Note: the PDK is modified. The flow below ran on ASAP7 with modified .lib files, in which the cells' delays, pin capacitances and power were randomly rescaled. The results are therefore not those of the original ASAP7. The other PDK files (.lef, .gds, wire RC) are unchanged.

## src/rtl/rr_stream_arbiter.sv

```systemverilog
// rr_stream_arbiter
// Shares one downstream valid/ready stream sink between N_REQ requester
// streams. The arbiter is round-robin and locks on packets. A requester
// that wins arbitration owns the sink until it completes a beat with
// last=1. The arbiter also counts completed packets.
//
// Handshake: a beat moves on a rising edge where valid and ready are both
// high on the same channel. The valid signal never depends on ready.
// Ready is forwarded combinationally from the sink to the owner only.
// Requesters must hold their data and last stable while valid is high and
// ready is low.
module rr_stream_arbiter #(
    parameter int N_REQ  = 4,
    parameter int DATA_W = 32,
    parameter int CNT_W  = 16
) (
    input  logic                    i_clk,
    input  logic                    i_rst_n,
    input  logic [N_REQ-1:0]        i_valid,
    input  logic [N_REQ*DATA_W-1:0] i_data,
    input  logic [N_REQ-1:0]        i_last,
    output logic [N_REQ-1:0]        o_ready,
    output logic                    o_valid,
    output logic [DATA_W-1:0]       o_data,
    output logic                    o_last,
    input  logic                    i_ready,
    output logic [N_REQ-1:0]        o_grant,
    output logic                    o_busy,
    output logic [CNT_W-1:0]        o_pkt_cnt
);

    // Index width. It is kept at least 1 bit so that N_REQ=1 still
    // elaborates.
    localparam int IDX_W = (N_REQ > 1) ? $clog2(N_REQ) : 1;

    typedef enum logic {
        ST_IDLE   = 1'b0,
        ST_LOCKED = 1'b1
    } state_e;

    state_e             state_q, state_d;
    logic [IDX_W-1:0]   rr_ptr_q, rr_ptr_d;
    logic [IDX_W-1:0]   owner_q, owner_d;
    logic [N_REQ-1:0]   grant_q, grant_d;
    logic [CNT_W-1:0]   pkt_cnt_q, pkt_cnt_d;

    // Arbitration search results.
    logic               req_found;
    logic [IDX_W-1:0]   req_idx;
    logic [IDX_W:0]     cand;

    // Events of the current cycle.
    logic               beat_xfer;
    logic               pkt_done;
    logic [IDX_W-1:0]   owner_next;

    // Round-robin search: the first valid requester starting at rr_ptr,
    // wrapping modulo N_REQ.
    always_comb begin
        req_found = 1'b0;
        req_idx   = '0;
        cand      = '0;
        for (int i = 0; i < N_REQ; i++) begin
            cand = {1'b0, rr_ptr_q} + (IDX_W+1)'(i);
            if (cand >= (IDX_W+1)'(N_REQ)) begin
                cand = cand - (IDX_W+1)'(N_REQ);
            end
            if (!req_found && i_valid[cand[IDX_W-1:0]]) begin
                req_found = 1'b1;
                req_idx   = cand[IDX_W-1:0];
            end
        end
    end

    // Sink-side pass-through from the owning requester. The one-hot grant
    // selects the owner, so a non-owner cannot reach the sink.
    always_comb begin
        o_valid = 1'b0;
        o_data  = '0;
        o_last  = 1'b0;
        o_ready = '0;
        if (state_q == ST_LOCKED) begin
            for (int k = 0; k < N_REQ; k++) begin
                if (grant_q[k]) begin
                    o_valid    = i_valid[k];
                    o_data     = i_data[k*DATA_W +: DATA_W];
                    o_last     = i_last[k];
                    o_ready[k] = i_ready;
                end
            end
        end
    end

    // Beat transfer and end-of-packet detection.
    always_comb begin
        beat_xfer = o_valid && i_ready;
        pkt_done  = beat_xfer && o_last;
    end

    // Round-robin successor of the current owner.
    always_comb begin
        if (owner_q == IDX_W'(N_REQ - 1)) begin
            owner_next = '0;
        end else begin
            owner_next = owner_q + IDX_W'(1);
        end
    end

    // Next-state logic. IDLE spends one cycle arbitrating. LOCKED holds the
    // owner until it completes a last beat. Nothing preempts LOCKED and it
    // has no timeout.
    always_comb begin
        state_d   = state_q;
        rr_ptr_d  = rr_ptr_q;
        owner_d   = owner_q;
        grant_d   = grant_q;
        pkt_cnt_d = pkt_cnt_q;
        case (state_q)
            ST_IDLE: begin
                if (req_found) begin
                    state_d = ST_LOCKED;
                    owner_d = req_idx;
                    for (int k = 0; k < N_REQ; k++) begin
                        grant_d[k] = (IDX_W'(k) == req_idx);
                    end
                end
            end
            ST_LOCKED: begin
                if (pkt_done) begin
                    state_d   = ST_IDLE;
                    grant_d   = '0;
                    rr_ptr_d  = owner_next;
                    pkt_cnt_d = pkt_cnt_q + CNT_W'(1);
                end
            end
            default: begin
                state_d = ST_IDLE;
                grant_d = '0;
            end
        endcase
    end

    // State registers. A reset aborts any packet in flight. The aborted
    // packet is not counted, and the search restarts at index 0.
    always_ff @(posedge i_clk) begin
        if (!i_rst_n) begin
            state_q   <= ST_IDLE;
            rr_ptr_q  <= '0;
            owner_q   <= '0;
            grant_q   <= '0;
            pkt_cnt_q <= '0;
        end else begin
            state_q   <= state_d;
            rr_ptr_q  <= rr_ptr_d;
            owner_q   <= owner_d;
            grant_q   <= grant_d;
            pkt_cnt_q <= pkt_cnt_d;
        end
    end

    // Status outputs. o_busy exposes the FSM state directly.
    always_comb begin
        o_grant   = grant_q;
        o_busy    = (state_q == ST_LOCKED);
        o_pkt_cnt = pkt_cnt_q;
    end

endmodule

```

## config.mk

```make
export PLATFORM = asap7
export DESIGN_NAME = rr_stream_arbiter
export DESIGN_NICKNAME = d
export VERILOG_FILES = /design/src/rtl/rr_stream_arbiter.sv
export SDC_FILE = /design/constraint.sdc
export NUM_CORES = 1
export LEC_CHECK = 0
export ABC_CLOCK_PERIOD_IN_PS = 240
export BC_NLDM_LIB_FILES = /design/modified/asap7sc7p5t_AO_RVT_FF_nldm_211120.lib /design/modified/asap7sc7p5t_INVBUF_RVT_FF_nldm_220122.lib /design/modified/asap7sc7p5t_OA_RVT_FF_nldm_211120.lib /design/modified/asap7sc7p5t_SIMPLE_RVT_FF_nldm_211120.lib /design/modified/asap7sc7p5t_SEQ_RVT_FF_nldm_220123.lib
export BUFFER_PORTS_ARGS = -buffer_cell BUFx2_ASAP7_75t_R
export CELL_PAD_IN_SITES_DETAIL_PLACEMENT = 0
export CELL_PAD_IN_SITES_GLOBAL_PLACEMENT = 2
export CORE_MARGIN = 1
export CORE_UTILIZATION = 24
export CORNER = BC
export CTS_CLUSTER_SIZE = 40
export DETAILED_ROUTE_END_ITERATION = 12
export MAX_ROUTING_LAYER = M5
export PLACE_DENSITY = 0.94
export SYNTH_ARGS = -nofsm -noshare
export SYNTH_HDL_FRONTEND = slang
export SYNTH_SLANG_ARGS = --single-unit
```

## constraint.sdc

```tcl
# times in ps, capacitances in fF
create_clock -name i_clk -period 240 [get_ports i_clk]
set_input_delay 60 -clock i_clk [delete_from_list [all_inputs] [get_ports i_clk]]
set_output_delay 60 -clock i_clk [all_outputs]
set_load 3 [all_outputs]
```

## asap7_excerpts/config.mk

```make
# Some lines of asap7/config.mk
# A value set with ?= is a default, which the design's own settings replace.
export DONT_USE_CELLS          = *x1p*_ASAP7* *xp*_ASAP7*
export DONT_USE_CELLS          += SDF* ICG*
export IO_PLACER_H             ?= M4
export IO_PLACER_V             ?= M5
export PLACE_DENSITY ?= 0.60
export MIN_ROUTING_LAYER       ?= M2
export MIN_CLK_ROUTING_LAYER   ?= M4
export MAX_ROUTING_LAYER       ?= M7
```

## asap7_excerpts/tech.lef

```lef
# Some lines of asap7/lef/asap7_tech_1x_201209.lef
LAYER M1
  TYPE ROUTING ;
  DIRECTION VERTICAL ;
  PITCH 0.036 ;
  WIDTH 0.018 ;
END M1
LAYER M2
  TYPE ROUTING ;
  DIRECTION HORIZONTAL ;
  WIDTH 0.018 ;
  PITCH 0.045 0.036 ;
END M2
LAYER M3
  TYPE ROUTING ;
  DIRECTION VERTICAL ;
  PITCH 0.036 ;
  WIDTH 0.018 ;
END M3
LAYER M4
  TYPE ROUTING ;
  DIRECTION HORIZONTAL ;
  PITCH 0.048 ;
  WIDTH 0.024 ;
END M4
LAYER M5
  TYPE ROUTING ;
  DIRECTION VERTICAL ;
  PITCH 0.048 ;
  WIDTH 0.024 ;
END M5
LAYER M6
  TYPE ROUTING ;
  DIRECTION HORIZONTAL ;
  PITCH 0.064 ;
  WIDTH 0.032 ;
END M6
LAYER M7
  TYPE ROUTING ;
  DIRECTION VERTICAL ;
  PITCH 0.064 ;
  WIDTH 0.032 ;
  TYPE ROUTING ;
  DIRECTION VERTICAL ;
END M7
# Some lines of asap7/lef/asap7sc7p5t_28_R_1x_220121a.lef
SITE asap7sc7p5t
  CLASS CORE ;
  SIZE 0.054 BY 0.270 ;
END asap7sc7p5t
```

## asap7_excerpts/setRC.tcl

```tcl
# Some lines of asap7/setRC.tcl
# Resistance in kohm and capacitance in fF, per um of wire. Final timing uses extracted values instead.
set_layer_rc -layer M2 -resistance 4.62311E-02 -capacitance 1.84542E-01
set_layer_rc -layer M3 -resistance 3.63251E-02 -capacitance 1.53955E-01
set_layer_rc -layer M4 -resistance 2.03083E-02 -capacitance 1.89434E-01
set_layer_rc -layer M5 -resistance 1.93005E-02 -capacitance 1.71593E-01
set_layer_rc -layer M6 -resistance 1.18619E-02 -capacitance 1.76146E-01
set_layer_rc -layer M7 -resistance 1.25311E-02 -capacitance 1.47030E-01
set_wire_rc -signal -resistance 3.23151E-02 -capacitance 1.73323E-01
set_wire_rc -clock -resistance 5.13971E-02 -capacitance 1.44549E-01
```

## asap7_excerpts/modified/cells.lib

```liberty
/* modified .lib: these are not the original PDK's values */
/* Excerpt of the modified library that the flow read. It holds, for a selection of cell families,
   the type with the most total area after synthesis of run 1. It also covers part of the worst
   setup path after layout of run 1. Some of that path's arcs have their delay table, with only the
   index points near the path's slews and loads. Where several tables fit an arc's edges, the
   slowest sets its delay; tables that set no delay on this path are left out. The other tables are
   samples, cut to their first index points. Units and nominal conditions, the same in each file,
   are given once. Other cells, attributes and tables are omitted. */
/* /design/modified/asap7sc7p5t_AO_RVT_FF_nldm_211120.lib (modified) */
library (asap7sc7p5t_AO_RVT_FF_nldm_211120) {
  delay_model : table_lookup;
  capacitive_load_unit (1,ff);
  leakage_power_unit : "1pW";
  time_unit : "1ps";
  voltage_unit : "1V";
  nom_voltage : 0.77;
  lu_table_template (delay_template_7x7_x1) {
    variable_1 : input_net_transition;
    variable_2 : total_output_net_capacitance;
  }
  power_lut_template (power_template_7x7_x1) {
    variable_1 : input_transition_time;
    variable_2 : total_output_net_capacitance;
  }
  cell (AO21x1_ASAP7_75t_R) {
    area : 0.08748;
    pin (Y) {
      direction : output;
      function : "(A1 * A2) + (B)";
      timing () {
        related_pin : "B";
        timing_sense : positive_unate;
        timing_type : combinational;
        when : "(!A1 * A2)";
        cell_fall (delay_template_7x7_x1) {
          index_1 ("5, 10, 20");
          index_2 ("0.72, 1.44, 2.88");
          values ( \
            "14.5363, 16.6538, 20.3325", \
            "15.6177, 17.7368, 21.4046", \
            "17.6436, 19.7838, 23.4737" \
          );
        }
      }
    }
    pin (A1) {
      direction : input;
      capacitance : 0.539407;
      rise_capacitance : 0.539407;
      fall_capacitance : 0.532089;
    }
    pin (A2) {
      direction : input;
      capacitance : 0.551731;
      rise_capacitance : 0.551731;
      fall_capacitance : 0.551581;
    }
    pin (B) {
      direction : input;
      capacitance : 0.551983;
      rise_capacitance : 0.545332;
      fall_capacitance : 0.551983;
    }
  }
  cell (AO221x1_ASAP7_75t_R) {
    area : 0.1458;
    leakage_power () {
      value : 76.0814;
    }
    pin (Y) {
      direction : output;
      function : "(A1 * A2) + (B1 * B2) + (C)";
      internal_power () {
        related_pin : "C";
        when : "(!A1 * !A2 * !B1 * !B2)";
        rise_power (power_template_7x7_x1) {
          index_1 ("5, 10, 20");
          index_2 ("0.72, 1.44, 2.88");
          values ( \
            "0.152364, 0.158467, 0.165248", \
            "0.147894, 0.153712, 0.159048", \
            "0.14324, 0.145837, 0.151402" \
          );
        }
      }
    }
    pin (A1) {
      direction : input;
      capacitance : 0.456226;
      rise_capacitance : 0.449686;
      fall_capacitance : 0.456226;
    }
    pin (A2) {
      direction : input;
      capacitance : 0.426484;
      rise_capacitance : 0.42401;
      fall_capacitance : 0.426484;
    }
    pin (B1) {
      direction : input;
      capacitance : 0.496278;
      rise_capacitance : 0.496266;
      fall_capacitance : 0.496278;
    }
    pin (B2) {
      direction : input;
      capacitance : 0.4677;
      rise_capacitance : 0.4677;
      fall_capacitance : 0.463285;
    }
    pin (C) {
      direction : input;
      capacitance : 0.464938;
      rise_capacitance : 0.458219;
      fall_capacitance : 0.464938;
    }
  }
}
/* /design/modified/asap7sc7p5t_INVBUF_RVT_FF_nldm_220122.lib (modified) */
library (asap7sc7p5t_INVBUF_RVT_FF_nldm_211120) {
  lu_table_template (delay_template_7x7_x1) {
    variable_1 : input_net_transition;
    variable_2 : total_output_net_capacitance;
  }
  cell (BUFx2_ASAP7_75t_R) {
    area : 0.0729;
    leakage_power () {
      value : 117.421;
    }
    pin (Y) {
      direction : output;
      function : "A";
    }
    pin (A) {
      direction : input;
      capacitance : 0.715532;
      rise_capacitance : 0.715532;
      fall_capacitance : 0.715115;
    }
  }
  cell (BUFx6f_ASAP7_75t_R) {
    area : 0.1458;
    pin (Y) {
      direction : output;
      function : "A";
      timing () {
        related_pin : "A";
        timing_sense : positive_unate;
        timing_type : combinational;
        cell_fall (delay_template_7x7_x1) {
          index_1 ("5, 10, 20, 40");
          index_2 ("2.88, 5.76, 11.52");
          values ( \
            "13.2948, 15.154, 18.2784", \
            "15.2362, 17.0819, 20.2293", \
            "18.7423, 20.6166, 23.7063", \
            "23.7744, 25.7526, 28.9856" \
          );
        }
      }
    }
    pin (A) {
      direction : input;
      capacitance : 1.65312;
      rise_capacitance : 1.65312;
      fall_capacitance : 1.64873;
    }
  }
  cell (INVx1_ASAP7_75t_R) {
    area : 0.04374;
    leakage_power () {
      value : 45.0104;
    }
    pin (Y) {
      direction : output;
      function : "!A";
    }
    pin (A) {
      direction : input;
      capacitance : 0.64953;
      rise_capacitance : 0.649494;
      fall_capacitance : 0.64953;
    }
  }
  cell (INVx4_ASAP7_75t_R) {
    area : 0.08748;
    pin (Y) {
      direction : output;
      function : "!A";
      timing () {
        related_pin : "A";
        timing_sense : negative_unate;
        timing_type : combinational;
        cell_fall (delay_template_7x7_x1) {
          index_1 ("20, 40");
          index_2 ("5.76, 11.52");
          values ( \
            "8.05495, 11.5667", \
            "10.3059, 14.9925" \
          );
        }
      }
    }
    pin (A) {
      direction : input;
      capacitance : 2.46364;
      rise_capacitance : 2.46364;
      fall_capacitance : 2.46013;
    }
  }
}
/* /design/modified/asap7sc7p5t_OA_RVT_FF_nldm_211120.lib (modified) */
library (asap7sc7p5t_OA_RVT_FF_nldm_211120) {
  lu_table_template (delay_template_7x7_x1) {
    variable_1 : input_net_transition;
    variable_2 : total_output_net_capacitance;
  }
  power_lut_template (power_template_7x7_x1) {
    variable_1 : input_transition_time;
    variable_2 : total_output_net_capacitance;
  }
  cell (OA211x2_ASAP7_75t_R) {
    area : 0.11664;
    leakage_power () {
      value : 136.239;
    }
    pin (Y) {
      direction : output;
      function : "(A1 * B * C) + (A2 * B * C)";
      timing () {
        related_pin : "B";
        timing_sense : positive_unate;
        timing_type : combinational;
        when : "(A1 * A2 * C)";
        cell_fall (delay_template_7x7_x1) {
          index_1 ("5, 10");
          index_2 ("1.44, 2.88");
          values ( \
            "21.2238, 23.6133", \
            "22.5382, 24.925" \
          );
        }
      }
      internal_power () {
        related_pin : "C";
        when : "(!A1 * A2 * B)";
        rise_power (power_template_7x7_x1) {
          index_1 ("5, 10");
          index_2 ("1.44, 2.88, 5.76");
          values ( \
            "0.29992, 0.307761, 0.319828", \
            "0.297139, 0.304714, 0.316886" \
          );
        }
      }
    }
    pin (A1) {
      direction : input;
      capacitance : 0.665634;
      rise_capacitance : 0.660066;
      fall_capacitance : 0.665634;
    }
    pin (A2) {
      direction : input;
      capacitance : 0.701615;
      rise_capacitance : 0.701182;
      fall_capacitance : 0.701615;
    }
    pin (B) {
      direction : input;
      capacitance : 0.537531;
      rise_capacitance : 0.537531;
      fall_capacitance : 0.529258;
    }
    pin (C) {
      direction : input;
      capacitance : 0.550131;
      rise_capacitance : 0.550131;
      fall_capacitance : 0.540145;
    }
  }
}
/* /design/modified/asap7sc7p5t_SIMPLE_RVT_FF_nldm_211120.lib (modified) */
library (asap7sc7p5t_SIMPLE_RVT_FF_nldm_250407) {
  lu_table_template (delay_template_7x7) {
    variable_1 : input_net_transition;
    variable_2 : total_output_net_capacitance;
  }
  cell (AND2x2_ASAP7_75t_R) {
    area : 0.08748;
    cell_leakage_power : 160.846;
    leakage_power () {
      value : 160.846;
    }
    pin (Y) {
      direction : output;
      function : "(A * B)";
      timing () {
        related_pin : "B";
        timing_sense : positive_unate;
        timing_type : combinational;
        cell_fall (delay_template_7x7) {
          index_1 ("5, 10, 20");
          index_2 ("1.44, 2.88");
          values ( \
            "10.3078, 11.9677", \
            "11.5229, 13.183", \
            "13.8895, 15.5383" \
          );
        }
      }
    }
    pin (A) {
      direction : input;
      capacitance : 0.503319;
      rise_capacitance : 0.503319;
      fall_capacitance : 0.49327;
    }
    pin (B) {
      direction : input;
      capacitance : 0.51354;
      rise_capacitance : 0.512764;
      fall_capacitance : 0.51354;
    }
  }
  cell (NAND2x1_ASAP7_75t_R) {
    area : 0.08748;
    cell_leakage_power : 62.7996;
    leakage_power () {
      value : 62.7996;
    }
    pin (Y) {
      direction : output;
      function : "(!A) + (!B)";
      timing () {
        related_pin : "A";
        timing_sense : negative_unate;
        timing_type : combinational;
        cell_rise (delay_template_7x7) {
          index_1 ("5, 10");
          index_2 ("0.72, 1.44");
          values ( \
            "7.13454, 8.97662", \
            "8.64246, 10.4955" \
          );
        }
      }
    }
    pin (A) {
      direction : input;
      capacitance : 1.1653;
      rise_capacitance : 1.1653;
      fall_capacitance : 1.12893;
    }
    pin (B) {
      direction : input;
      capacitance : 1.16699;
      rise_capacitance : 1.16526;
      fall_capacitance : 1.16699;
    }
  }
  cell (NOR2x1_ASAP7_75t_R) {
    area : 0.08748;
    cell_leakage_power : 60.5522;
    leakage_power () {
      value : 60.5522;
    }
    pin (Y) {
      direction : output;
      function : "(!A * !B)";
      timing () {
        related_pin : "A";
        timing_sense : negative_unate;
        timing_type : combinational;
        cell_rise (delay_template_7x7) {
          index_1 ("5, 10, 20");
          index_2 ("0.72, 1.44");
          values ( \
            "7.82545, 10.0042", \
            "9.23107, 11.4793", \
            "11.042, 13.7225" \
          );
        }
      }
    }
    pin (A) {
      direction : input;
      capacitance : 1.02407;
      rise_capacitance : 0.989585;
      fall_capacitance : 1.02407;
    }
    pin (B) {
      direction : input;
      capacitance : 1.03794;
      rise_capacitance : 1.03794;
      fall_capacitance : 1.0361;
    }
  }
  cell (OR3x1_ASAP7_75t_R) {
    area : 0.08748;
    cell_leakage_power : 107.754;
    leakage_power () {
      value : 107.754;
    }
    pin (Y) {
      direction : output;
      function : "(A) + (B) + (C)";
      timing () {
        related_pin : "A";
        timing_sense : positive_unate;
        timing_type : combinational;
        cell_rise (delay_template_7x7) {
          index_1 ("5, 10");
          index_2 ("0.72, 1.44, 2.88");
          values ( \
            "9.08683, 10.9802, 14.5289", \
            "10.3669, 12.2626, 15.8182" \
          );
        }
      }
    }
    pin (A) {
      direction : input;
      capacitance : 0.712528;
      rise_capacitance : 0.712528;
      fall_capacitance : 0.711189;
    }
    pin (B) {
      direction : input;
      capacitance : 0.668374;
      rise_capacitance : 0.655591;
      fall_capacitance : 0.668374;
    }
    pin (C) {
      direction : input;
      capacitance : 0.704432;
      rise_capacitance : 0.690148;
      fall_capacitance : 0.704432;
    }
  }
  cell (XNOR2x2_ASAP7_75t_R) {
    area : 0.16038;
    cell_leakage_power : 243.897;
    leakage_power () {
      value : 243.897;
    }
    pin (Y) {
      direction : output;
      function : "(A * B) + (!A * !B)";
      timing () {
        related_pin : "A";
        timing_sense : non_unate;
        timing_type : combinational;
        cell_rise (delay_template_7x7) {
          index_1 ("5, 10");
          index_2 ("1.44, 2.88, 5.76");
          values ( \
            "14.1, 15.6418, 18.41", \
            "14.8857, 16.4312, 19.1965" \
          );
        }
      }
    }
    pin (A) {
      direction : input;
      capacitance : 1.03895;
      rise_capacitance : 1.0328;
      fall_capacitance : 1.03895;
    }
    pin (B) {
      direction : input;
      capacitance : 0.973766;
      rise_capacitance : 0.973766;
      fall_capacitance : 0.881488;
    }
  }
}
/* /design/modified/asap7sc7p5t_SEQ_RVT_FF_nldm_220123.lib (modified) */
library (asap7sc7p5t_SEQ_RVT_FF_nldm_220123) {
  lu_table_template (delay_template_7x7) {
    variable_1 : input_net_transition;
    variable_2 : total_output_net_capacitance;
  }
  power_lut_template (passive_power_template_7x1) {
    variable_1 : input_transition_time;
  }
  cell (DFFHQNx1_ASAP7_75t_R) {
    area : 0.2916;
    leakage_power () {
      value : 173.303;
    }
    pin (QN) {
      direction : output;
      function : "IQN";
    }
    pin (CLK) {
      direction : input;
      capacitance : 0.495909;
      rise_capacitance : 0.491577;
      fall_capacitance : 0.495909;
      internal_power () {
        when : "(!D * !QN)";
        fall_power (passive_power_template_7x1) {
          index_1 ("5, 10");
          values ( \
            "0.788333, 0.78197" \
          );
        }
      }
    }
    pin (D) {
      direction : input;
      capacitance : 0.590282;
      rise_capacitance : 0.590282;
      fall_capacitance : 0.588293;
    }
    ff (IQN,IQNN) {
      clocked_on : "CLK";
      next_state : "!D";
    }
  }
  cell (DFFHQNx2_ASAP7_75t_R) {
    area : 0.30618;
    pin (QN) {
      direction : output;
      function : "IQN";
      timing () {
        related_pin : "CLK";
        timing_sense : non_unate;
        timing_type : rising_edge;
        cell_rise (delay_template_7x7) {
          index_1 ("20, 40");
          index_2 ("2.88, 5.76");
          values ( \
            "40.7456, 46.0257", \
            "43.9814, 49.261" \
          );
        }
      }
    }
    pin (CLK) {
      direction : input;
      capacitance : 0.495861;
      rise_capacitance : 0.491544;
      fall_capacitance : 0.495861;
    }
    pin (D) {
      direction : input;
      capacitance : 0.590475;
      rise_capacitance : 0.590475;
      fall_capacitance : 0.58846;
    }
    ff (IQN,IQNN) {
      clocked_on : "CLK";
      next_state : "!D";
    }
  }
}
```

Results with the modified .lib:
Cells and area after synthesis of run 1, for the excerpt's cell types
{"cell": "DFFHQNx1", "n": 25, "total_area_um2": 7.290}
{"cell": "AO221x1", "n": 32, "total_area_um2": 4.666}
{"cell": "OA211x2", "n": 39, "total_area_um2": 4.549}
{"cell": "AND2x2", "n": 46, "total_area_um2": 4.024}
{"cell": "AO21x1", "n": 41, "total_area_um2": 3.587}
{"cell": "BUFx2", "n": 24, "total_area_um2": 1.750}
{"cell": "OR3x1", "n": 14, "total_area_um2": 1.225}
{"cell": "INVx1", "n": 24, "total_area_um2": 1.050}
{"cell": "NAND2x1", "n": 9, "total_area_um2": 0.787}
{"cell": "XNOR2x2", "n": 3, "total_area_um2": 0.481}
{"cell": "BUFx6f", "n": 3, "total_area_um2": 0.437}
{"cell": "NOR2x1", "n": 3, "total_area_um2": 0.262}
{"cell": "types not in the excerpt (18)", "n": 61, "total_area_um2": 6.474}
{"cell": "all cells", "n": 324, "total_area_um2": 36.581}

Cell delays on the worst setup path of the routed design of run 1
Extracted parasitics: loads include the wires, and delays are computed at the effective capacitance, not at the whole load.
{"block": "layout_launch", "kind": "reg-to-output", "launch_clock_arrival_ps": 45.9}
{"cell": "DFFHQNx2", "arc": "CLK -> QN", "edges": "rise -> rise", "wire_delay_in_ps": 0.0, "input_transition_ps": 21.3, "fanout": 3, "load_fF": 5.35, "cell_delay_ps": 45.3}
{"cell": "INVx4", "arc": "A -> Y", "edges": "rise -> fall", "wire_delay_in_ps": 0.3, "input_transition_ps": 24.5, "fanout": 6, "load_fF": 10.80, "cell_delay_ps": 11.5}
{"cell": "BUFx6f", "arc": "A -> Y", "edges": "fall -> fall", "wire_delay_in_ps": 0.3, "input_transition_ps": 16.4, "fanout": 8, "load_fF": 5.84, "cell_delay_ps": 18.9}
{"cell": "AO221x1", "arc": "C -> Y", "edges": "fall -> fall", "wire_delay_in_ps": 1.4, "input_transition_ps": 11.1, "fanout": 1, "load_fF": 0.65, "cell_delay_ps": 21.4}
{"cell": "OA211x2", "arc": "B -> Y", "edges": "fall -> fall", "wire_delay_in_ps": 0.1, "input_transition_ps": 8.2, "fanout": 1, "load_fF": 0.70, "cell_delay_ps": 20.8}
{"cell": "AO21x1", "arc": "B -> Y", "edges": "fall -> fall", "wire_delay_in_ps": 0.1, "input_transition_ps": 7.7, "fanout": 1, "load_fF": 0.85, "cell_delay_ps": 15.5}
{"cell": "AND2x2", "arc": "B -> Y", "edges": "fall -> fall", "wire_delay_in_ps": 0.1, "input_transition_ps": 7.9, "fanout": 1, "load_fF": 1.80, "cell_delay_ps": 11.4}
{"cell": "BUFx6f", "arc": "A -> Y", "edges": "fall -> fall", "wire_delay_in_ps": 0.2, "input_transition_ps": 6.6, "fanout": 1, "load_fF": 3.60, "cell_delay_ps": 14.2}
{"block": "layout_capture", "arrival_time_ps": 208.0, "t_required_ps": 180.0, "setup_slack_ps": -28.0}

Results with the modified .lib:
==> results of run 1 <==
-- cells in the final DEF (no fill, tap or decap), drive strengths merged --
master | synthesis | layout
BUF | 27 | 220
AND2 | 46 | 46
AO21 | 41 | 41
OA211 | 39 | 39
AO221 | 32 | 32
INV | 28 | 29
DFFHQN | 25 | 25
AND3 | 17 | 17
OR3 | 14 | 14
NAND2 | 9 | 9
OAI21 | 8 | 8
OR4 | 7 | 7
OR2 | 6 | 6
OA21 | 4 | 4
NOR2 | 3 | 3
XNOR2 | 3 | 3
AOI21 | 2 | 2
OAI22 | 2 | 2
AO32 | 2 | 2
AND4 | 2 | 2
AOI221 | 1 | 1
AOI22 | 1 | 1
OA222 | 1 | 1
NOR3 | 1 | 1
AND5 | 1 | 1
AO31 | 1 | 1
XOR2 | 1 | 1
-- repair_timing --
| action | CTS | global route |
|---|---|---|
| hold endpoints to repair | 0 | 0 |
| gates resized for setup | 122 | 4 |
| cloned | 5 | 0 |
| pin swaps | 4 | 3 |
| setup endpoints to repair | 39 | 37 |
| setup buffers | 3 | 2 |
-- power by group through the flow --
stage          Sequential (W)  Combinational, W  Clock [W]
6_report             0.000175          0.000284  0.0000895
5_1_grt              0.000176          0.000292  0.0000950
4_1_cts              0.000175          0.000281  0.0000905
3_5_place_dp         0.000182          0.000245          0
3_3_place_gp         0.000182          0.000245          0
2_1_floorplan        0.000181          0.000151          0
-- worst max path at each step --
stage / end / slack (ps)
after floorplan: o_data[24] / 15
after global placement: o_pkt_cnt[14]$_SDFFE_PN0P_ / 13
after detailed placement: o_pkt_cnt[14]$_SDFFE_PN0P_ / 11
after CTS: o_data[28] / -28
after global routing: o_data[27] / -34
final: o_data[27] / -28
-- worst max-delay path, stage by stage (launching register included) --
cell and delay [ps]:
DFFHQNx2 45, INVx4 12, BUFx6f 19, AO221x1 21
OA211x2 21, AO21x1 15, AND2x2 11, BUFx6f 14
-- routing by layer --
metal | global-route usage [%] | part of all wire, % | vias to the layer above
M7 | - | 0 | -
M6 | - | 0 | 0
M5 | 1.82 | 4.0 | 0
M4 | 3.88 | 16 | 65
M3 | 15.3 | 43 | 438
M2 | 18.9 | 38 | 2222
M1 | - | - | 1607
-- area by class of cell --
| type | instances | area (sq um) |
|---|---|---|
| clock buffer | 3 | 0.306 |
| clock inverter | 1 | 0.0437 |
| fill | 747 | 92.8 |
| inverter | 28 | 1.39 |
| multi-input combinational | 244 | 25.9 |
| sequential | 25 | 7.33 |
| tap | 90 | 2.62 |
| timing repair buffer | 217 | 19.2 |
-- through the flow --
stage | util, % | power (W) | setup TNS (ps)
final | 38.0 | 0.000549 | -831
after global routing | 38.0 | 0.000562 | -1025
after CTS | 37.7 | 0.000547 | -854
after detailed placement | 35.0 | 0.000427 | 0
after global placement | 35.0 | 0.000426 | 0
after floorplan | - | 0.000332 | 0
-- registers in the layout, indices dropped and copies added, names as in the netlist --
register,count
o_pkt_cnt,16
o_grant,4
owner_q,2
o_busy,1
rr_ptr_q,2
-- kinds of logic (layout without fill, tap and decap cells) --
group	count (synthesis)	after routing	synth area share (%)
compound gates	134	134	42.8
xor+xnor	4	4	1.75
buf+inv	55	249	9.49
flops	25	25	19.9
simple gates	106	106	26.0
==> impl_metrics.csv, run 1 <==
group,metric,value,unit
placement,portBuffers,197,
critical_path,r2r_start,"o_grant[2]$_SDFFE_PN0P_",
routing,viasPerCell,7.13,
placement,place_hpwl,1100,um
yosys,netlist_area,36.6,sq um
power_and_ir_drop,ir_drop,2.93,mV
power_and_ir_drop,power.density,9670,mW/mm^2
routing,drc,0,
critical_path,crit_fanout,8,
job,maxCapViolCount,0,
die,die_area,206,sq um
yosys,synth_top_area_share,19.9,%
die,boundaryPins,198,
hold_path,hp-start,"o_pkt_cnt[15]$_SDFFE_PN0P_",
yosys,synth_warnings,1,
timing,fmaxAchievable,3730,MHz
yosys,synth_common_cells,"46 x AND2x2, 41 x AO21x1, 39 x OA211x2, 32 x AO221x1, 25 x DFFHQNx1",
grt,grt_pass1_wl,2170,um
grt,grt_use_total,10.6,%
power_and_ir_drop,p_sw,0.000143,W
power_and_ir_drop,seqPwrFrac,32.0,%
timing,fin_crit,268,ps
die,coreArea,150,sq um
critical_path,cp.arrival,208,ps
clocking,postCtsHoldBufs,0,
run_status,outcome,"finished with violations",
power_and_ir_drop,internal-power,0.000406,W
cells_and_area,fin_nets,658,
yosys,synth_seq_cells,25,
die,initial_core_util,24.5,%
yosys,synth.most_common_cell,"AND2x2",
grt,grt_max_degree,37,
critical_path,r2r_cells,8,
clocking,cts_buffers,3,
clocking,clkSlewWorstSetupHoldPaths,23,ps
cells_and_area,diodes,0,
cells_and_area,final_area,56.8,sq um
die,fp.dieH,14.3,um
timing,rsz0062_at_grt,"yes",
routing,dr_wl_m3,625,um
routing,wl_m4,228,um
routing,ant_nets,0,
routing,wl_per_cell,2.41,um
power_and_ir_drop,p_leak,53.8,nW
yosys,ys_types,30,
hold_path,whs_endpoint,"o_pkt_cnt[15]$_SDFFE_PN0P_",
yosys,ys_seq_area_share,19.9,%
yosys,synth_top_area_cell,"DFFHQNx1",
power_and_ir_drop,power_frac_comb,51.7,%
routing,totalWireLength,1470,um
clocking,cts.htree.levels,1,
yosys,synthFlopType,"DFFHQNx1",
timing,finalHoldViolCount,0,
cells_and_area,instances_no_fill,608,
placement,gp_congestion,0.679,
placement,pre_cts_slack,11.2,ps
critical_path,r2r-end,"o_pkt_cnt[14]$_SDFFE_PN0P_",
cells_and_area,drive_gt1_share,64.1,%
run_status,violations,"negative setup slack",
yosys,synth_cells,324,
routing,vias,4332,
placement,placed_cell_area,52.4,sq um
critical_path,worstSetupPathType,"flip-flop to primary output",
timing,fin_ws,-28.0,ps
routing,drt_first_pass_iters,5,
yosys,postSynthAreaPerCell,0.113,sq um
hold_path,hold_depth,2,
clocking,cts-root-buf,"BUFx4",
timing,fin_crit_sh,112,%
placement,dp_cells,594,
die,die_w,14.3,um
clocking,cts_tree,"built",
cells_and_area,areaGrowthSynthToFinish,55.2,%
yosys,netlist_top_cells_area,"DFFHQNx1 20%, AO221x1 13%, OA211x2 12%",
critical_path,worstPathRequired,180,ps
critical_path,r2r_slack,13,ps
hold_path,min_path_type,"flip-flop to flip-flop",
timing,fin_skew,2.30,ps
yosys,synthArstFlopShare,0,%
grt,gr-total-overflow,0,
timing,slew_violations,0,
routing,drt-initial-drc-count,201,
yosys,syn_nets,463,
timing,setup_viol,34,
critical_path,endpoint_kind,"primary output",
critical_path,crit_start,"o_grant[2]$_SDFFE_PN0P_",
timing,relSlewSlack,76.6,%
timing,fin_hold_ws,39.7,ps
die,rows,45,
routing,wl_m2,554,um
clocking,cts_buffer_depth,2,
power_and_ir_drop,p_sw_share,26.0,%
clocking,clk_latency,47,ps
critical_path,startpoint_type,"flip-flop",
grt,first_global_vias,3919,
power_and_ir_drop,clkPwrFrac,16.3,%
clocking,cts.sinks,25,
timing,tightest_slew,74.7,ps
No activity file was read; power rests on OpenSTA's default activity.
==> inputs of run 2 (changes only) <==
--- a/config.mk
+++ b/config.mk
@@ -8,15 +8,15 @@
 export ABC_CLOCK_PERIOD_IN_PS = 240
 export BC_NLDM_LIB_FILES = /design/modified/asap7sc7p5t_AO_RVT_FF_nldm_211120.lib /design/modified/asap7sc7p5t_INVBUF_RVT_FF_nldm_220122.lib /design/modified/asap7sc7p5t_OA_RVT_FF_nldm_211120.lib /design/modified/asap7sc7p5t_SIMPLE_RVT_FF_nldm_211120.lib /design/modified/asap7sc7p5t_SEQ_RVT_FF_nldm_220123.lib
 export BUFFER_PORTS_ARGS = -buffer_cell BUFx2_ASAP7_75t_R
-export CELL_PAD_IN_SITES_DETAIL_PLACEMENT = 0
-export CELL_PAD_IN_SITES_GLOBAL_PLACEMENT = 2
+export CELL_PAD_IN_SITES_DETAIL_PLACEMENT = 1
+export CELL_PAD_IN_SITES_GLOBAL_PLACEMENT = 1
 export CORE_MARGIN = 1
-export CORE_UTILIZATION = 24
+export CORE_UTILIZATION = 31
 export CORNER = BC
 export CTS_CLUSTER_SIZE = 40
 export DETAILED_ROUTE_END_ITERATION = 12
 export MAX_ROUTING_LAYER = M5
-export PLACE_DENSITY = 0.94
+export PLACE_DENSITY = 0.93
 export SYNTH_ARGS = -nofsm -noshare
 export SYNTH_HDL_FRONTEND = slang
 export SYNTH_SLANG_ARGS = --single-unit
Results with the modified .lib:
==> run 2 against run 1 <==
Utilization increased by 12 points. Register-to-register slack got worse by 4 ps. Sequential power about the same. Global-route usage increased by 3.5 points. Hold slack got worse by 0.35 ps. Clock skew increased by 0.64 ps. Flip-flop and latch count unchanged. Largest cell class unchanged. Highest routed layer unchanged. Critical path depth decreased by 1. Largest power group unchanged. The run still ends with negative setup slack unresolved.
==> impl_metrics.csv, run 2 (same netlist as run 1, synthesis figures left out) <==
group,metric,value,unit
timing,finalHoldViolCount,0,
clocking,postCtsHoldBufs,0,
grt,grt_use_total,14.2,%
timing,relSlewSlack,77.4,%
timing,setup_viol,34,
timing,slew_violations,0,
routing,vias,4391,
die,fp.dieH,12.9,um
timing,fin_skew,2.94,ps
cells_and_area,utilization,49.6,%
routing,ant_nets,0,
die,rows,39,
grt,grt_use_m2,23.9,%
cells_and_area,fin_nets,658,
timing,tns,-851,ps
critical_path,worstSetupPathType,"flip-flop to primary output",
critical_path,path_buf_inv,2,
cells_and_area,largest_reg_flops,16,
run_status,outcome,"finished with violations",
hold_path,min_path_type,"flip-flop to flip-flop",
placement,portBuffers,197,
die,initial_core_util,32.2,%
timing,rsz0062_at_grt,"yes",
routing,wl_per_cell,2.70,um
die,die_area,165,sq um
critical_path,startpoint_type,"flip-flop",
die,boundaryPins,198,
clocking,cts.sinks,25,
die,coreArea,114,sq um
power_and_ir_drop,p_leak,53.4,nW
placement,gp_congestion,0.625,
routing,dr_wl_m3,734,um
timing,fin_ws,-33.9,ps
power_and_ir_drop,ir_drop,3.56,mV
grt,grt_pass1_wl,2300,um
critical_path,endpoint_kind,"primary output",
grt,first_global_vias,4080,
critical_path,r2r_slack,9,ps
routing,drt-initial-drc-count,89,
critical_path,crit_fanout,18,
cells_and_area,drive_gt1_share,64.1,%
routing,wl_m2,546,um
routing,wl_m4,252,um
clocking,cts_tree,"built",
grt,grt_use_m3,21.8,%
clocking,cts.htree.levels,1,
clocking,cts-root-buf,"BUFx4",
clocking,clkSlewWorstSetupHoldPaths,24,ps
routing,drc,0,
grt,use_m4,4.71,%
timing,fmaxAchievable,3650,MHz
clocking,clk_latency,48,ps
power_and_ir_drop,power.density,9900,mW/mm^2
cells_and_area,layout_common_cells,"164 x BUFx2, 45 x AND2x2, 41 x AO21x1, 39 x OA211x2, 37 x BUFx6f",
clocking,cts_buffers,3,
critical_path,slowest_stage,"DFFHQNx2",
critical_path,crit_path_cell_trace,"BUFx10 > NAND2x1 > AOI221x1 > OR2x2 > NOR2x1 > BUFx3",
cells_and_area,diodes,0,
cells_and_area,instances_no_fill,596,
timing,tightest_slew,72.4,ps
critical_path,critPathMaxStageDelay,46,ps
die,die_w,12.9,um
routing,totalWireLength,1610,um
critical_path,worstPathRequired,180,ps
placement,dp_cells,581,
job,maxCapViolCount,0,
run_status,violations,"negative setup slack",
timing,fin_crit_sh,114,%
critical_path,cp.arrival,214,ps
grt,grt_max_degree,38,
cells_and_area,areaGrowthSynthToFinish,54.1,%
grt,gr-total-overflow,0,
clocking,cts_buffer_depth,2,
timing,fin_crit,274,ps
grt,grt-busiest-layer,"M2",
routing,viasPerCell,7.37,
routing,drt_first_pass_iters,3,
placement,place_hpwl,1180,um
power_and_ir_drop,power.total,0.000558,W
cells_and_area,layout_commonest_cell,"BUFx2",
critical_path,path_delay_family,"simple AND/OR/NAND/NOR gates",
run 2: where the power goes:
group / internal, W / switching [W]
logic: 0.000193 / 0.0000941
clock network: 0.0000441 / 0.0000518
registers: 0.000172 / 0.00000363
total: 0.000409 / 0.000150
run 2: per-layer routing:
layer / part of all wire [%] / up-vias
M1: - / 1607
M2: 34 / 2313
M3: 46 / 395
M4: 16 / 76
M5: 4.7 / 0
M6: 0 / 0
M7: 0 / -
run 2: path summary, 6_finish.rpt:
path / startpoint / endpoint / cells past startpoint
hold / removal: o_pkt_cnt[15]$_SDFFE_PN0P_ / o_pkt_cnt[15]$_SDFFE_PN0P_ / 2
setup / recovery: o_grant[2]$_SDFFE_PN0P_ / o_last / 6
setup reg to reg: o_grant[2]$_SDFFE_PN0P_ / o_pkt_cnt[14]$_SDFFE_PN0P_ / 7
hold reg to reg: o_pkt_cnt[15]$_SDFFE_PN0P_ / o_pkt_cnt[15]$_SDFFE_PN0P_ / 2
run 2: through the flow:
stage               setup WS, ps  cell area, sq um  hold slack [ps]
floorplan                   15.0              36.6             37.5
detailed placement          9.90              51.9             39.0
finish                     -33.9              56.4             39.3
global placement            15.6              51.9             38.5
global route               -32.4              56.4             41.6
CTS                        -27.5              55.3             39.7
run 2: worst reg2reg max path, stage by stage, from the launching register on:
cell	delay (ps)
DFFHQNx2	46
BUFx10	27
NAND2x1	23
AOI221x1	19
OR3x1	27
OR4x1	50
OR4x1	32
AND3x2	10
run 2: what timing repair did:
| item | 4_1_cts | 5_1_grt |
|---|---|---|
| gates resized for setup | 112 | 13 |
| setup buffers | 2 | 5 |
| gates cloned | 1 | 3 |
| hold endpoints to repair | 0 | 0 |
| endpoints found under the setup margin | 39 | 39 |
| pin swaps | 1 | 0 |
run 2: layout make-up:
type                    count  area, sq um
flip-flops and latches     25         7.33
inverters                  28         1.39
clock buffers               3        0.306
repair buffers            217         19.1
well taps                  78         2.27
clock inverters             1       0.0875
multi-input cells         244         25.9
fillers                   849         57.4
==> inputs of run 3 (changes only) <==
--- a/config.mk
+++ b/config.mk
@@ -10,7 +10,7 @@
 export BUFFER_PORTS_ARGS = -buffer_cell BUFx2_ASAP7_75t_R
 export CELL_PAD_IN_SITES_DETAIL_PLACEMENT = 1
 export CELL_PAD_IN_SITES_GLOBAL_PLACEMENT = 1
-export CORE_MARGIN = 1
+export CORE_MARGIN = 2
 export CORE_UTILIZATION = 31
 export CORNER = BC
 export CTS_CLUSTER_SIZE = 40
Results with the modified .lib:
==> run 3 against run 2 <==
The run still ends with negative setup slack unresolved. First-iteration DRC count increased by 31%. Clock power increased by 8%. Die area increased by 34%.
==> impl_metrics.csv, run 3 (same netlist as run 1, synthesis figures left out) <==
group,metric,value,unit
cells_and_area,layout_common_cells,"165 x BUFx2, 45 x AND2x2, 41 x AO21x1, 39 x OA211x2, 39 x BUFx6f",
clocking,cts.htree.levels,1,
die,rows,39,
critical_path,worstSetupPathType,"flip-flop to primary output",
placement,place_hpwl,1380,um
die,die_area,221,sq um
critical_path,r2r-end,"o_pkt_cnt[14]$_SDFFE_PN0P_",
routing,drt-initial-drc-count,117,
grt,grt_max_degree,37,
power_and_ir_drop,power.density,10100,mW/mm^2
power_and_ir_drop,power.total,0.000566,W
cells_and_area,fin_nets,656,
critical_path,endpoint_kind,"primary output",
critical_path,startpoint_type,"flip-flop",
cells_and_area,layout_commonest_cell,"BUFx2",
routing,wl_per_cell,3.12,um
die,die_w,14.9,um
die,initial_core_util,32.2,%
die,fp.dieH,14.9,um
clocking,cts-root-buf,"BUFx4",
routing,viasPerCell,7.59,
die,boundaryPins,198,
timing,fmaxAchievable,3680,MHz
routing,drc,0,
timing,fin_skew,1.79,ps
clocking,clk_latency,46,ps
power_and_ir_drop,clkPwrFrac,18.4,%
timing,setup_viol,34,
timing,finalHoldViolCount,0,
grt,grt_use_total,12.3,%
critical_path,r2r_cells,8,
cells_and_area,areaGrowthSynthToFinish,53.4,%
timing,fin_crit_sh,113,%
hold_path,hp-start,"o_pkt_cnt[15]$_SDFFE_PN0P_",
clocking,cts_buffers,3,
timing,fin_crit,272,ps
routing,ant_nets,0,
power_and_ir_drop,p_sw_share,26.2,%
critical_path,cp.arrival,212,ps
power_and_ir_drop,p_sw,0.000148,W
placement,portBuffers,197,
routing,vias,4508,
power_and_ir_drop,internal-power,0.000417,W
hold_path,hold_depth,2,
run_status,violations,"negative setup slack",
power_and_ir_drop,ir_drop,3.52,mV
die,coreArea,114,sq um
critical_path,worstPathRequired,180,ps
critical_path,crit_fanout,8,
clocking,clkSlewWorstSetupHoldPaths,23,ps
timing,relSlewSlack,77.5,%
job,maxCapViolCount,0,
power_and_ir_drop,seqPwrFrac,31.0,%
run_status,outcome,"finished with violations",
clocking,postCtsHoldBufs,0,
timing,rsz0062_at_grt,"yes",
critical_path,r2r_slack,12,ps
grt,gr-total-overflow,0,
cells_and_area,largest_reg_flops,16,
critical_path,r2r_start,"o_grant[2]$_SDFFE_PN0P_",
timing,tightest_slew,71.9,ps
timing,slew_violations,0,
routing,totalWireLength,1850,um
timing,fin_ws,-32.0,ps
clocking,cts_tree,"built",
hold_path,whs_endpoint,"o_pkt_cnt[15]$_SDFFE_PN0P_",
grt,grt_pass1_wl,2640,um
routing,drt_first_pass_iters,4,
hold_path,min_path_type,"flip-flop to flip-flop",
timing,fin_hold_ws,40.0,ps
cells_and_area,diodes,0,
placement,gp_congestion,0.650,
power_and_ir_drop,p_leak,53.0,nW
grt,first_global_vias,4108,
clocking,cts.sinks,25,
clocking,cts_buffer_depth,2,
power_and_ir_drop,power_frac_comb,50.6,%
cells_and_area,drive_gt1_share,64.0,%
-- run 3: timing repair --
action / in CTS / in global routing
gates cloned: 5 / 0
pin swaps: 4 / 5
setup buffers: 3 / 0
gates resized for setup: 120 / 3
setup endpoints to repair: 34 / 40
-- run 3: area by class of cell --
type                    count  area [sq um]
well taps                  78          2.27
inverters                  28          1.36
repair buffers            215          18.8
flip-flops and latches     25          7.33
multi-input cells         244          25.9
fillers                   845          57.6
clock buffers               4         0.423
-- run 3: metal layers --
metal  share of wire, %  vias up  GRT usage [%]  routed length [um]
M1                    -     1603              -                   -
M4                   14       68           4.42                 251
M7                    0        -              -                   0
M3                   45      405           18.7                 831
M5                  5.0        0           2.68                  92
M6                    0        0              -                   0
M2                   36     2432           20.4                 675
-- run 3: metrics by stage --
step | setup WS (ps) | util, % | TNS (ps) | area [sq um] | cells
detailed placement | 11.5 | 45.7 | 0 | 52.0 | 582
floorplan | 15.0 | - | 0 | 36.6 | 324
global placement | 13.6 | 45.7 | 0 | 52.0 | 582
CTS | -28.8 | 49.3 | -875 | 56.1 | 594
finish | -32.0 | 49.3 | -937 | 56.1 | 594
global route | -35.9 | 49.3 | -1078 | 56.1 | 594
-- run 3: critical path: stages, from the launching register on --
cell	delay, ps
DFFHQNx2	46
INVx4	12
BUFx6f	19
AO221x1	22
OA211x2	21
AO21x1	16
AND2x2	12
BUFx6f	14
-- run 3: power by group through the flow --
stage / registers [W] / clock network [W] / logic [W]
final: 0.000175 / 0.000104 / 0.000286
after global routing: 0.000175 / 0.000107 / 0.000294
after CTS: 0.000175 / 0.000104 / 0.000283
after detailed placement: 0.000181 / 0 / 0.000247
after global placement: 0.000181 / 0 / 0.000244
after floorplan: 0.000181 / 0 / 0.000151
-- run 3: worst max path at each step --
stage,start,to,slack [ps]
global placement,o_grant[1]$_SDFFE_PN0P_,o_pkt_cnt[14]$_SDFFE_PN0P_,14
global route,o_grant[2]$_SDFFE_PN0P_,o_data[0],-36
CTS,o_grant[2]$_SDFFE_PN0P_,o_data[22],-29
finish,o_grant[2]$_SDFFE_PN0P_,o_data[22],-32
floorplan,o_grant[2]$_SDFFE_PN0P_,o_data[24],15
detailed placement,o_grant[1]$_SDFFE_PN0P_,o_pkt_cnt[14]$_SDFFE_PN0P_,11
